### src/rtl/llc_bus_agent_pkg.sv
// Shared bus types and helpers for the LLC bus agent: op and snoop encodings,
// FSM states, and the snoop merge/model functions.
package llc_bus_agent_pkg;

  localparam int OP_W    = 3;
  localparam int SNOOP_W = 2;

  typedef enum logic [OP_W-1:0] {
    OP_NONE       = 3'b000,
    OP_READ       = 3'b001,
    OP_WRITE      = 3'b010,
    OP_INVALIDATE = 3'b011,
    OP_RWIM       = 3'b100
  } bus_operation_e;

  typedef enum logic [SNOOP_W-1:0] {
    SNOOP_HIT   = 2'b00,
    SNOOP_HITM  = 2'b01,
    SNOOP_NOHIT = 2'b10
  } snoop_result_e;

  typedef enum logic [1:0] {
    ST_IDLE  = 2'd0,
    ST_ISSUE = 2'd1,
    ST_SNOOP = 2'd2,
    ST_RESP  = 2'd3
  } agent_state_e;

  // Priority HITM > HIT > NOHIT; the unused 2'b11 code falls through as NOHIT.
  function automatic logic [SNOOP_W-1:0] snoop_merge(input logic [SNOOP_W-1:0] a,
                                                     input logic [SNOOP_W-1:0] b);
    if (a == SNOOP_HITM || b == SNOOP_HITM)
      return SNOOP_HITM;
    else if (a == SNOOP_HIT || b == SNOOP_HIT)
      return SNOOP_HIT;
    else
      return SNOOP_NOHIT;
  endfunction

  function automatic logic [SNOOP_W-1:0] snoop_model(input logic [1:0] addr_lsb);
    case (addr_lsb)
      2'b00:   return SNOOP_HIT;
      2'b01:   return SNOOP_HITM;
      default: return SNOOP_NOHIT;
    endcase
  endfunction

  function automatic logic op_legal(input logic [OP_W-1:0] op);
    return (op == OP_READ) || (op == OP_WRITE) || (op == OP_INVALIDATE) || (op == OP_RWIM);
  endfunction

endpackage

### src/rtl/llc_bus_agent_collector.sv
// Sticky per-snooper capture of snoop responses with a combinational merge
// that also folds in responses arriving in the current cycle.
module llc_snoop_collector
  import llc_bus_agent_pkg::*;
#(
  parameter int NUM_SNOOPERS = 4
) (
  input  logic                        clk,
  input  logic                        rst_n,
  input  logic                        clear,
  input  logic                        enable,
  input  logic [NUM_SNOOPERS-1:0]     snoop_valid,
  input  logic [2*NUM_SNOOPERS-1:0]   snoop_result,
  output logic                        all_seen,
  output logic [SNOOP_W-1:0]          merged
);

  logic [NUM_SNOOPERS-1:0]   seen;
  logic [2*NUM_SNOOPERS-1:0] cap;

  // First strobe per snooper wins; later strobes from the same snooper are dropped.
  always_ff @(posedge clk) begin
    if (!rst_n || clear) begin
      seen <= '0;
      cap  <= '0;
    end else if (enable) begin
      for (int i = 0; i < NUM_SNOOPERS; i++) begin
        if (snoop_valid[i] && !seen[i]) begin
          seen[i]        <= 1'b1;
          cap[2*i +: 2]  <= snoop_result[2*i +: 2];
        end
      end
    end
  end

  always_comb begin
    merged   = SNOOP_NOHIT;
    all_seen = 1'b1;
    for (int i = 0; i < NUM_SNOOPERS; i++) begin
      if (seen[i])
        merged = snoop_merge(merged, cap[2*i +: 2]);
      else if (enable && snoop_valid[i])
        merged = snoop_merge(merged, snoop_result[2*i +: 2]);
      else
        all_seen = 1'b0;
    end
  end

endmodule

### src/rtl/llc_bus_agent.sv
// LLC-side bus agent: issues one bus op at a time, collects snoop results from
// peer caches, returns one merged response and keeps saturating op statistics.
module llc_bus_agent
  import llc_bus_agent_pkg::*;
#(
  parameter int         ADDR_W        = 32,
  parameter int         NUM_SNOOPERS  = 4,
  parameter int         SNOOP_TIMEOUT = 8,
  parameter int         CNT_W         = 32,
  parameter logic [3:0] CACHE_ID      = 4'h0,
  parameter bit         SNOOP_MODEL   = 1'b0
) (
  input  logic                       clk,
  input  logic                       rst_n,
  input  logic                       req_valid,
  output logic                       req_ready,
  input  logic [OP_W-1:0]            req_op,
  input  logic [ADDR_W-1:0]          req_addr,
  output logic                       rsp_valid,
  output logic [SNOOP_W-1:0]         rsp_snoop,
  output logic                       rsp_timeout,
  output logic                       rsp_err,
  output logic                       bus_valid,
  output logic [OP_W-1:0]            bus_op,
  output logic [ADDR_W-1:0]          bus_addr,
  output logic [3:0]                 bus_cache_id,
  input  logic [NUM_SNOOPERS-1:0]    snoop_valid,
  input  logic [2*NUM_SNOOPERS-1:0]  snoop_result,
  input  logic                       stat_clr,
  output logic [CNT_W-1:0]           rd_cnt,
  output logic [CNT_W-1:0]           wr_cnt,
  output logic [CNT_W-1:0]           inv_cnt
);

  localparam int               TO_W    = $clog2(SNOOP_TIMEOUT + 1);
  localparam logic [TO_W-1:0]  TO_LAST = TO_W'(SNOOP_TIMEOUT - 1);
  localparam logic [CNT_W-1:0] CNT_MAX = '1;

  agent_state_e       state;
  logic [TO_W-1:0]    to_cnt;
  logic               all_seen;
  logic [SNOOP_W-1:0] merged;
  logic               issuing;

  assign issuing = (state == ST_ISSUE);

  llc_snoop_collector #(
    .NUM_SNOOPERS (NUM_SNOOPERS)
  ) u_collector (
    .clk          (clk),
    .rst_n        (rst_n),
    .clear        (issuing),
    .enable       (state == ST_SNOOP),
    .snoop_valid  (snoop_valid),
    .snoop_result (snoop_result),
    .all_seen     (all_seen),
    .merged       (merged)
  );

  // Main FSM; every output is registered and the rsp_* strobes default low each cycle.
  always_ff @(posedge clk) begin
    if (!rst_n) begin
      state        <= ST_IDLE;
      req_ready    <= 1'b1;
      rsp_valid    <= 1'b0;
      rsp_snoop    <= '0;
      rsp_timeout  <= 1'b0;
      rsp_err      <= 1'b0;
      bus_valid    <= 1'b0;
      bus_op       <= '0;
      bus_addr     <= '0;
      bus_cache_id <= '0;
      to_cnt       <= '0;
    end else begin
      bus_cache_id <= CACHE_ID;
      bus_valid    <= 1'b0;
      rsp_valid    <= 1'b0;
      rsp_snoop    <= '0;
      rsp_timeout  <= 1'b0;
      rsp_err      <= 1'b0;
      case (state)
        ST_IDLE: begin
          if (req_valid) begin
            req_ready <= 1'b0;
            if (op_legal(req_op)) begin
              state     <= ST_ISSUE;
              bus_valid <= 1'b1;
              bus_op    <= req_op;
              bus_addr  <= req_addr;
            end else begin
              state     <= ST_RESP;
              rsp_valid <= 1'b1;
              rsp_err   <= 1'b1;
              rsp_snoop <= SNOOP_NOHIT;
            end
          end
        end
        ST_ISSUE: begin
          to_cnt <= '0;
          if (bus_op == OP_WRITE) begin
            state     <= ST_RESP;
            rsp_valid <= 1'b1;
            rsp_snoop <= SNOOP_NOHIT;
          end else if (SNOOP_MODEL) begin
            state     <= ST_RESP;
            rsp_valid <= 1'b1;
            rsp_snoop <= snoop_model(bus_addr[1:0]);
          end else begin
            state <= ST_SNOOP;
          end
        end
        ST_SNOOP: begin
          if (all_seen) begin
            state     <= ST_RESP;
            rsp_valid <= 1'b1;
            rsp_snoop <= merged;
          end else if (to_cnt == TO_LAST) begin
            state       <= ST_RESP;
            rsp_valid   <= 1'b1;
            rsp_snoop   <= merged;
            rsp_timeout <= 1'b1;
          end else begin
            to_cnt <= to_cnt + 1'b1;
          end
        end
        ST_RESP: begin
          state     <= ST_IDLE;
          req_ready <= 1'b1;
        end
        default: begin
          state     <= ST_IDLE;
          req_ready <= 1'b1;
        end
      endcase
    end
  end

  // Statistics count during ISSUE; a same-cycle clear drops the increment.
  always_ff @(posedge clk) begin
    if (!rst_n || stat_clr) begin
      rd_cnt  <= '0;
      wr_cnt  <= '0;
      inv_cnt <= '0;
    end else if (issuing) begin
      if ((bus_op == OP_READ || bus_op == OP_RWIM) && rd_cnt != CNT_MAX)
        rd_cnt <= rd_cnt + 1'b1;
      if (bus_op == OP_WRITE && wr_cnt != CNT_MAX)
        wr_cnt <= wr_cnt + 1'b1;
      if (bus_op == OP_INVALIDATE && inv_cnt != CNT_MAX)
        inv_cnt <= inv_cnt + 1'b1;
    end
  end

endmodule

### config.mk
export PLATFORM = asap7
export DESIGN_NAME = llc_bus_agent
export DESIGN_NICKNAME = d
export VERILOG_FILES = /design/src/rtl/llc_bus_agent_pkg.sv /design/src/rtl/llc_bus_agent_collector.sv /design/src/rtl/llc_bus_agent.sv
export SDC_FILE = /design/constraint.sdc
export NUM_CORES = 1
export LEC_CHECK = 0
export BUFFER_PORTS_ARGS = -buffer_cell BUFx4_ASAP7_75t_R
export CAP_MARGIN = 20
export CORE_ASPECT_RATIO = 1.2
export CORE_MARGIN = 1.2
export CORE_UTILIZATION = 61
export CORNER = WC
export DETAILED_ROUTE_END_ITERATION = 10
export PLACE_DENSITY = 0.87
export SLEW_MARGIN = 10
export SYNTH_ARGS = -nofsm -noshare
export SYNTH_HDL_FRONTEND = slang
export SYNTH_SLANG_ARGS = --single-unit
### constraint.sdc
# times in ps, capacitances in fF
create_clock -name clk -period 1640 [get_ports clk]
set_clock_uncertainty 10 [all_clocks]
set_input_delay 328 -clock clk [delete_from_list [all_inputs] [get_ports clk]]
set_output_delay 328 -clock clk [all_outputs]
set_load 10 [all_outputs]
# ---- Yosys cells after proc, flatten, opt, wreduce, memory -nomap -nowiden
# Index checks and enable logic that the tools add are counted.
# Widths: inputs -> output; s select.
dict set report totals {
  in_bits 51
  romBits 0
  latch_bits 0
  mem_bits_rw 0
  regBits 156
  elab_cells 175
  memories 0
  out_inout_bits 142
}
dict set report op_classes {
  multipliers 0
  shift 0
  eq_ne 30
  n_bitwise 2
  n_div 0
  n_mux 56
  reduce_logical 62
  n_lt_le_gt_ge 0
  add_sub_neg 4
}
# op n
set op_table {}
lappend op_table {{$add 32x1->32 const B} 3}
lappend op_table {{$ne 32x32->1 const B} 3}
lappend op_table {{$mux 2} 33}
lappend op_table {{$eq 2x1->1 const B} 12}
lappend op_table {{$logic_not 2->1} 12}
lappend op_table {{$reduce_and 2->1} 10}
lappend op_table {{$logic_or 1x1->1} 18}
lappend op_table {{$mux 1} 16}
lappend op_table {{$eq 3x2->1 const B} 4}
lappend op_table {{$logic_and 1x1->1} 11}
lappend op_table {{$reduce_and 3->1} 3}
lappend op_table {{$mux 4} 2}
lappend op_table {{$pmux 2 s4} 1}
lappend op_table {{$pmux 4 s2} 1}
lappend op_table {{$eq 3x1->1 const B} 2}
lappend op_table {{$eq 3x3->1 const B} 2}
lappend op_table {{$ne 2x2->1 const B} 3}
lappend op_table {{$pmux 2 s3} 1}
lappend op_table {{$logic_not 1->1} 5}
lappend op_table {{$add 4x1->4 const B} 1}
lappend op_table {{$eq 2x2->1 const B} 2}
lappend op_table {{$eq 4x3->1 const B} 1}
lappend op_table {{$reduce_bool 2->1} 2}
lappend op_table {{$ne 3x3->1 const B} 1}
lappend op_table {{other kinds (4)} 5}

# ---- Longest topological paths before layout
# Gate-level depths: netlist of the first run.
dict set report logic_depth {
  depth_word 26
  mapped_depth 9
  depth_no_buf 5
}

# ---- Hierarchy
# From an unflattened synthesis of the first run, not the netlist that was laid out.
dict set report hier_totals {
  hier_cells 922
  area_unflattened_um2 114.468
}
# module seq_area_each_um2 n_inst area_each_um2 cells_each
set modules_own_cells {}
lappend modules_own_cells {llc_bus_agent 41.990 1 104.757 844}
lappend modules_own_cells {llc_snoop_collector 3.499 1 9.710 78}

# ---- Worst setup path before layout of the first run
# Ideal clock, no wire load.
dict set report synth_path {
  path_type {input -> register}
  from {input req_op[1]}
  to {register bus_op[0]}
  arrival_time_ps 593.7
  path_slack_ps 1008.8
  setup_ps 27.6
  path_buffers 2
  required_ps 1602.4
  path_stages 6
  cell_sequence {OR2x2 -> XOR2x2 -> NAND2x1 -> BUFx2 -> OA211x2 -> BUFx2}
}
dict set report synth_via {
  elab_chain_cells 5
  elab_cells_between_ends 8
  classes_between {eq/ne: 4; reduce/logical: 4}
}
# item line_no
set synth_lines {}
lappend synth_lines {{start, declared} llc_bus_agent.sv:17} ;# input logic [OP_W-1:0] req_op,
lappend synth_lines {{$eq 3x1->1 / $eq 3x2->1 (equally long branches)} llc_bus_agent_pkg.sv:49} ;# return (op == OP_READ) || (op == OP_WRITE) || (op == OP_INVALIDATE) || (op == OP_RWIM);
lappend synth_lines {{$logic_or 1x1->1 (2 in series)} llc_bus_agent_pkg.sv:49}
lappend synth_lines {{$logic_or 1x1->1 (*)} llc_bus_agent_pkg.sv:49}
lappend synth_lines {{$reduce_and 3->1 (no line) (*)} --}
lappend synth_lines {{end signal, assigned} llc_bus_agent.sv:88} ;# bus_op <= req_op;
lappend synth_lines {{end, declared} llc_bus_agent.sv:24} ;# output logic [OP_W-1:0] bus_op,
# Mark *: on every way between the ends. The rest lies on a longest branch, timed or not.
# A chain may end at the register's enable or synchronous reset.

# ---- Worst setup path after layout of the first run
dict set report layout_path {
  from {register inv_cnt[11]}
  to {register inv_cnt[1]}
}
dict set report layout_via {
  elab_chain_cells 3
}
# item line_no
set layout_lines {}
lappend layout_lines {{start, declared} llc_bus_agent.sv:32} ;# output logic [CNT_W-1:0] inv_cnt
lappend layout_lines {{start signal, assigned} llc_bus_agent.sv:150} ;# inv_cnt <= inv_cnt + 1'b1;
lappend layout_lines {{$ne 32x32->1} llc_bus_agent.sv:149} ;# if (bus_op == OP_INVALIDATE && inv_cnt != CNT_MAX)
lappend layout_lines {{$logic_and 1x1->1} llc_bus_agent.sv:149}
lappend layout_lines {{$reduce_and 2->1 (no line)} --}
# Every way passes these cells.

==> results of run 1 <==
==> synthesized netlist by cell type (3+ instances only) <==
cell type  instances
OA211x2           73
NOR2x1            31
AOI211x1           6
OA31x2             5
NOR3x1            14
AND3x1            53
OA21x2            25
XNOR2x2            5
AOI221x1           4
BUFx3              6
AND4x1             5
OR2x2             13
DFFHQNx1         156
OR5x1             22
AO21x1            74
OR3x1             39
AND5x1             9
AND3x2             3
AND2x2            19
AOI21x1           26
INVx1            165
NAND2x1           34
BUFx2            123
OR4x1             37
AO31x2            12
OAI21x1           20
NAND3x2            3
==> power by group <==
group	switching, uW	internal (uW)	total [uW]
clock	35.5	54.2	89.8
combinational	20.8	14.8	37.1
sequential	1.98	94.1	96.4
total	58.3	163	223
==> flip-flops by register name, indices dropped and copies added, names as in the netlist, 2 cells and up <==
register / count
state: 2
inv_cnt: 32
to_cnt: 4
bus_addr: 32
bus_op: 3
u_collector.seen: 4
rd_cnt: 32
u_collector.cap: 8
wr_cnt: 32
rsp_snoop: 2
==> area by class of cell <==
type	count	area (um^2)	share of cell area (%)
multi-input cells	545	59.4	42.1
flip-flops and latches	156	45.5	32.2
repair buffers	194	19.6	13.9
inverters	165	7.22	5.12
clock buffers	22	5.09	3.61
well taps	112	3.27	2.31
clock inverters	9	0.816	0.579
tie cells	4	0.175	0.124
==> worst max-delay path, stage by stage, from the launching register on <==
cell,delay (ps)
DFFHQNx1,109
OR5x1,106
OR4x1,90
OR5x1,141
BUFx2,132
NAND3x1,73
AND3x1,48
==> per-layer routing <==
layer  part of all wire (%)  GRT usage, %  vias up
M1                        -             -     3533
M2                       34          23.2     4787
M3                       50          22.7      657
M4                       12          4.83      117
M5                      3.1          2.68        0
M6                        0             0        0
M7                        0             0        -
==> cells by family after synthesis <==
family | share of synthesized area (%)
compound gates | 24.4
other cells | 0.0358
flops | 37.3
buf+inv | 14.0
simple gates | 23.3
xor+xnor | 0.920
==> through the flow <==
step	power [uW]	std cells
floorplan	131	1001
global placement	136	1176
detailed placement	137	1176
CTS	224	1207
global route	228	1207
finish	223	1207
==> placed cells by master (no fill, tap or decap), types with 6 or more instances in the layout <==
cell type    n
BUFx2        6
AND3x1      53
AOI211x1     6
OA211x2     73
AND2x2      19
AO31x2      12
AO21x1      74
OAI21x1     20
DFFHQNx1   156
BUFx10      18
NAND2x1     34
OA21x2      25
NOR3x1      14
OR4x1       37
OR2x2       13
INVx1      165
NOR2x1      31
AOI21x1     26
OR5x1       22
AND5x1       9
OR3x1       39
BUFx4      189
==> final timing paths <==
path | startpoint | to | slack, ps | cells after the start
worst max-delay path | inv_cnt[11] | inv_cnt[1] | 898 | 6
worst min-delay path | req_ready | req_ready | 73 | 1
worst min register to register | req_ready | req_ready | 73 | 1
worst max register to register | inv_cnt[11] | inv_cnt[1] | 898 | 6
==> flow_summary.yaml, run 1 <==
floorplanning:
  die-area_um2: 274
  die_w_um: 15.3
  core_um2: 194
  num_rows: 56
  ios: 193
  die_h_um: 17.9
  initial_core_util_pct: 62.8
layout:
  nNetsFinal: 1134
  fin_util_pct: 72.6
  area_growth_pct: 15.6
  drive_above_1_share_pct: 35.6
  fin_area_um2: 141
  nFillCells: 948
  antennaDiodeCount: 0
clocking:
  cts_setup_buffers: 0
  ctsResizeCount: 0
  clkLatencyLatePin_ps: 124
  hold_buffers: 0
  htreeDepth: 4
  clkTransAtPathRegs_ps: 24
  cts.path.max_buffers: 2
  clock_sinks: 156
  cts.root.buffer_cell: "BUFx4"
  cts_made_buffers: 17
  cts_tree: "done"
worst_hold_path:
  hold_path_class: "reg -> reg"
drt:
  drtIter0Drc: 293
  firstDrtPassIters: 4
  dr_wl_m3_um: 1270
  antenna_left: 0
  wl_per_cell_um: 2.09
  routed_via_density: 7.53
  m4_length_um: 313
  drc: 0
  wl_m2_um: 860
  vias: 9094
  routed_wl_um: 2520
synthesis:
  synth_seq_cells: 156
  synth.avg_cell_area_um2: 0.122
  yosys.area.top_type_share_pct: 37.3
  synthDistinctLibCells: 39
  synth-warning-count: 1
  async_reset_ff_share_pct: 0
  netlist_instances: 998
  synth_largest_area_cell: "DFFHQNx1"
  synthTopCellsByArea: "DFFHQNx1 (37%), BUFx2 (7.3%), OA211x2 (7.0%)"
  synth_area_um2: 122
  yosysSeqAreaShare_pct: 37.3
  synth_top_flop_cell: "DFFHQNx1"
global_routing:
  grt_remaining_overflow: 0
  grt_max_degree: 52
  grt_pass1_wl_um: 4000
  grt_pass1_vias: 8477
  grt_util_all_layers_pct: 11.0
worst_setup_path:
  cp-end-kind: "flop"
  crit_fanout: 29
  startpoint_type: "flop"
  cp_data_required_time_ps: 1729
  cp.arrival_ps: 831
  crit_type: "reg -> reg"
timing:
  setup_ws_ps: 898
  whs_ps: 72.8
  setup-violations-final: 0
  rsz0062_at_grt: "false"
  max_freq_ghz: 1.35
  tns_ps: 0
  slew-limit-headroom_pct: 19.4
  post-route-period-util_pct: 45.3
  period_minus_slack_ps: 742
  final_hold_viol_count: 0
  slew_violations: 0
  worstMarginPinSlew_ps: 258
placed_design:
  routabilityCongestion: 0.582
  place_hpwl_um: 1900
  io_buffers: 188
  place_area_um2: 135
  dp_slack_ps: 803
power_and_ir_drop:
  peakVddDrop_v: 0.000725
  powerDensity_nw_per_um2: 1580
  p_leak_uw: 2.06
outcome:
  outcome: "complete, no violations"
run:
  cap_violations: 0
Power figures use the tool's default switching activity.
==> inputs of run 2 (changes only) <==
CORE_UTILIZATION = 51   (was 61)
PLACE_DENSITY = 0.78   (was 0.87)
clock period = 602 ps   (was 1640 ps; I/O delays follow)
==> run 2 against run 1 <==
Power rose to 2.6 times the previous value. Critical endpoint is now rd_cnt[20]. Register-to-register slack got worse by 870 ps. Sequential cell count did not move. Critical path type unchanged. Worst hold slack got worse by 35 ps. Critical path depth fell by 1. Core utilization fell by 12 points. Non-clock buffer count rose by 15.
==> flow_summary.yaml, run 2 (synthesis gave the netlist of run 1 again) <==
worst_setup_path:
  crit_family: "simple AND/OR/NAND/NOR gates"
  crit_fanout: 28
  r2r_slack_ps: 29
  slowest_delay_ps: 113
  crit-reg2reg-launch: "rd_cnt[16]"
  crit_chain: "OR5x1 -> OR4x1 -> OA31x2 -> NAND2x1 -> OA211x2"
  worst-r2r-cell-count: 5
  crit_type: "reg -> reg"
  cp.arrival_ps: 664
  startpoint_type: "flop"
  cp-end-kind: "flop"
  cp_data_required_time_ps: 694
  r2r-end: "rd_cnt[20]"
  worst-path-stages: 5
  crit_path_top_delay_cell: "OR4x1"
  crit_buf_inv: 0
layout:
  final_common_cell: "BUFx4"
  multi_input_area_um2: 59.4
  nNetsFinal: 1149
  nFillCells: 1261
  antennaDiodeCount: 0
  area_growth_pct: 16.6
  drive_above_1_share_pct: 36.5
  register_area_um2: 45.5
  layout_common_cells: "BUFx4 (189), INVx1 (165), DFFHQNx1 (156)"
timing:
  rsz0062_at_grt: "false"
  final_hold_viol_count: 0
  slew-limit-headroom_pct: 29.1
  tns_ps: 0
  worstMarginPinSlew_ps: 227
  post-route-period-util_pct: 95.1
  max_freq_ghz: 1.75
  period_minus_slack_ps: 573
  slew_violations: 0
  setup_ws_ps: 29.3
  setup-violations-final: 0
drt:
  routed_via_density: 7.22
  routed_wl_um: 2540
  drc: 0
  firstDrtPassIters: 4
  drtIter0Drc: 210
  wl_per_cell_um: 2.06
  antenna_left: 0
  vias: 8920
clocking:
  ctsResizeCount: 0
  hold_buffers: 0
  clkTransAtPathRegs_ps: 25
  cts_made_buffers: 17
  cts_tree: "done"
  htreeDepth: 4
  clock_sinks: 156
  cts.root.buffer_cell: "BUFx4"
  cts_setup_buffers: 0
  cts.path.max_buffers: 2
  clkLatencyLatePin_ps: 125
placed_design:
  dp_slack_ps: 33.2
  place_hpwl_um: 1930
  routabilityCongestion: 0.554
  io_buffers: 188
worst_hold_path:
  min_to: "bus_op[2]"
  whs_path_depth: 2
  hold_path_class: "in -> reg"
  hp-start: "rst_n"
global_routing:
  grt_util_all_layers_pct: 9.61
  grt_pass1_wl_um: 4010
  grt_pass1_vias: 8488
  grt_max_degree: 48
  grt_remaining_overflow: 0
power_and_ir_drop:
  peakVddDrop_v: 0.00178
  p_leak_uw: 2.06
  powerDensity_nw_per_um2: 4090
outcome:
  outcome: "complete, no violations"
floorplanning:
  die_h_um: 19.3
  num_rows: 62
  die_w_um: 16.5
  ios: 193
  die-area_um2: 320
  initial_core_util_pct: 51.9
  core_um2: 235
run:
  cap_violations: 0
run 2: changes by cell type in the layout (fill, tap and decap cells not counted):
cell / previous run / this run
BUFx2: 6 / 18
BUFx24: 3 / 1
BUFx3: 0 / 4
CKINVDCx5p33: 0 / 1
CKINVDCx6p67: 0 / 1
INVx3: 4 / 8
INVx5: 4 / 0
run 2: where the power goes:
group	internal (uW)	switching [uW]	total [uW]
Clock	124	97.3	221
Sequential	256	4.28	261
Combinational	40.9	57.6	100
Total	421	159	582
run 2: stage by stage:
step / utilization, % / total power (uW) / hold slack [ps] / std cells / area, um^2
detailed placement: 58.2 / 369 / 71.8 / 1203 / 137
CTS: 60.6 / 585 / 33.6 / 1235 / 142
floorplan: - / 353 / 68.6 / 1001 / 122
global route: 60.6 / 597 / 29.7 / 1235 / 142
finish: 60.6 / 582 / 37.3 / 1235 / 142
global placement: 58.2 / 369 / 71.9 / 1203 / 137
run 2: worst max-delay path by stage:
stage	start	endpoint	slack (ps)
after floorplan	inv_cnt[11]	inv_cnt[6]	37
after global placement	rd_cnt[9]	rd_cnt[21]	42
after detailed placement	rd_cnt[9]	rd_cnt[21]	33
after CTS	rd_cnt[16]	rd_cnt[21]	37
after global routing	rd_cnt[16]	rd_cnt[20]	13
final	rd_cnt[16]	rd_cnt[20]	29
run 2: area by class of cell:
type,count,area share [%]
multi-input combinational,545,41.7
sequential,156,32.0
timing repair buffer,209,14.6
inverter,165,5.07
clock buffer,21,3.01
tap,124,2.54
clock inverter,11,0.963
tie,4,0.123
run 2: routing by layer:
metal / share of wire [%] / GRT usage [%] / vias to the layer above / wire length, um
M7: 0 / 0 / - / 0
M6: 0 / 0 / 0 / 0
M5: 4.6 / 3.27 / 0 / 118
M4: 11 / 4.07 / 123 / 289
M3: 49 / 20.0 / 534 / 1250
M2: 35 / 19.5 / 4699 / 883
M1: - / - / 3564 / -
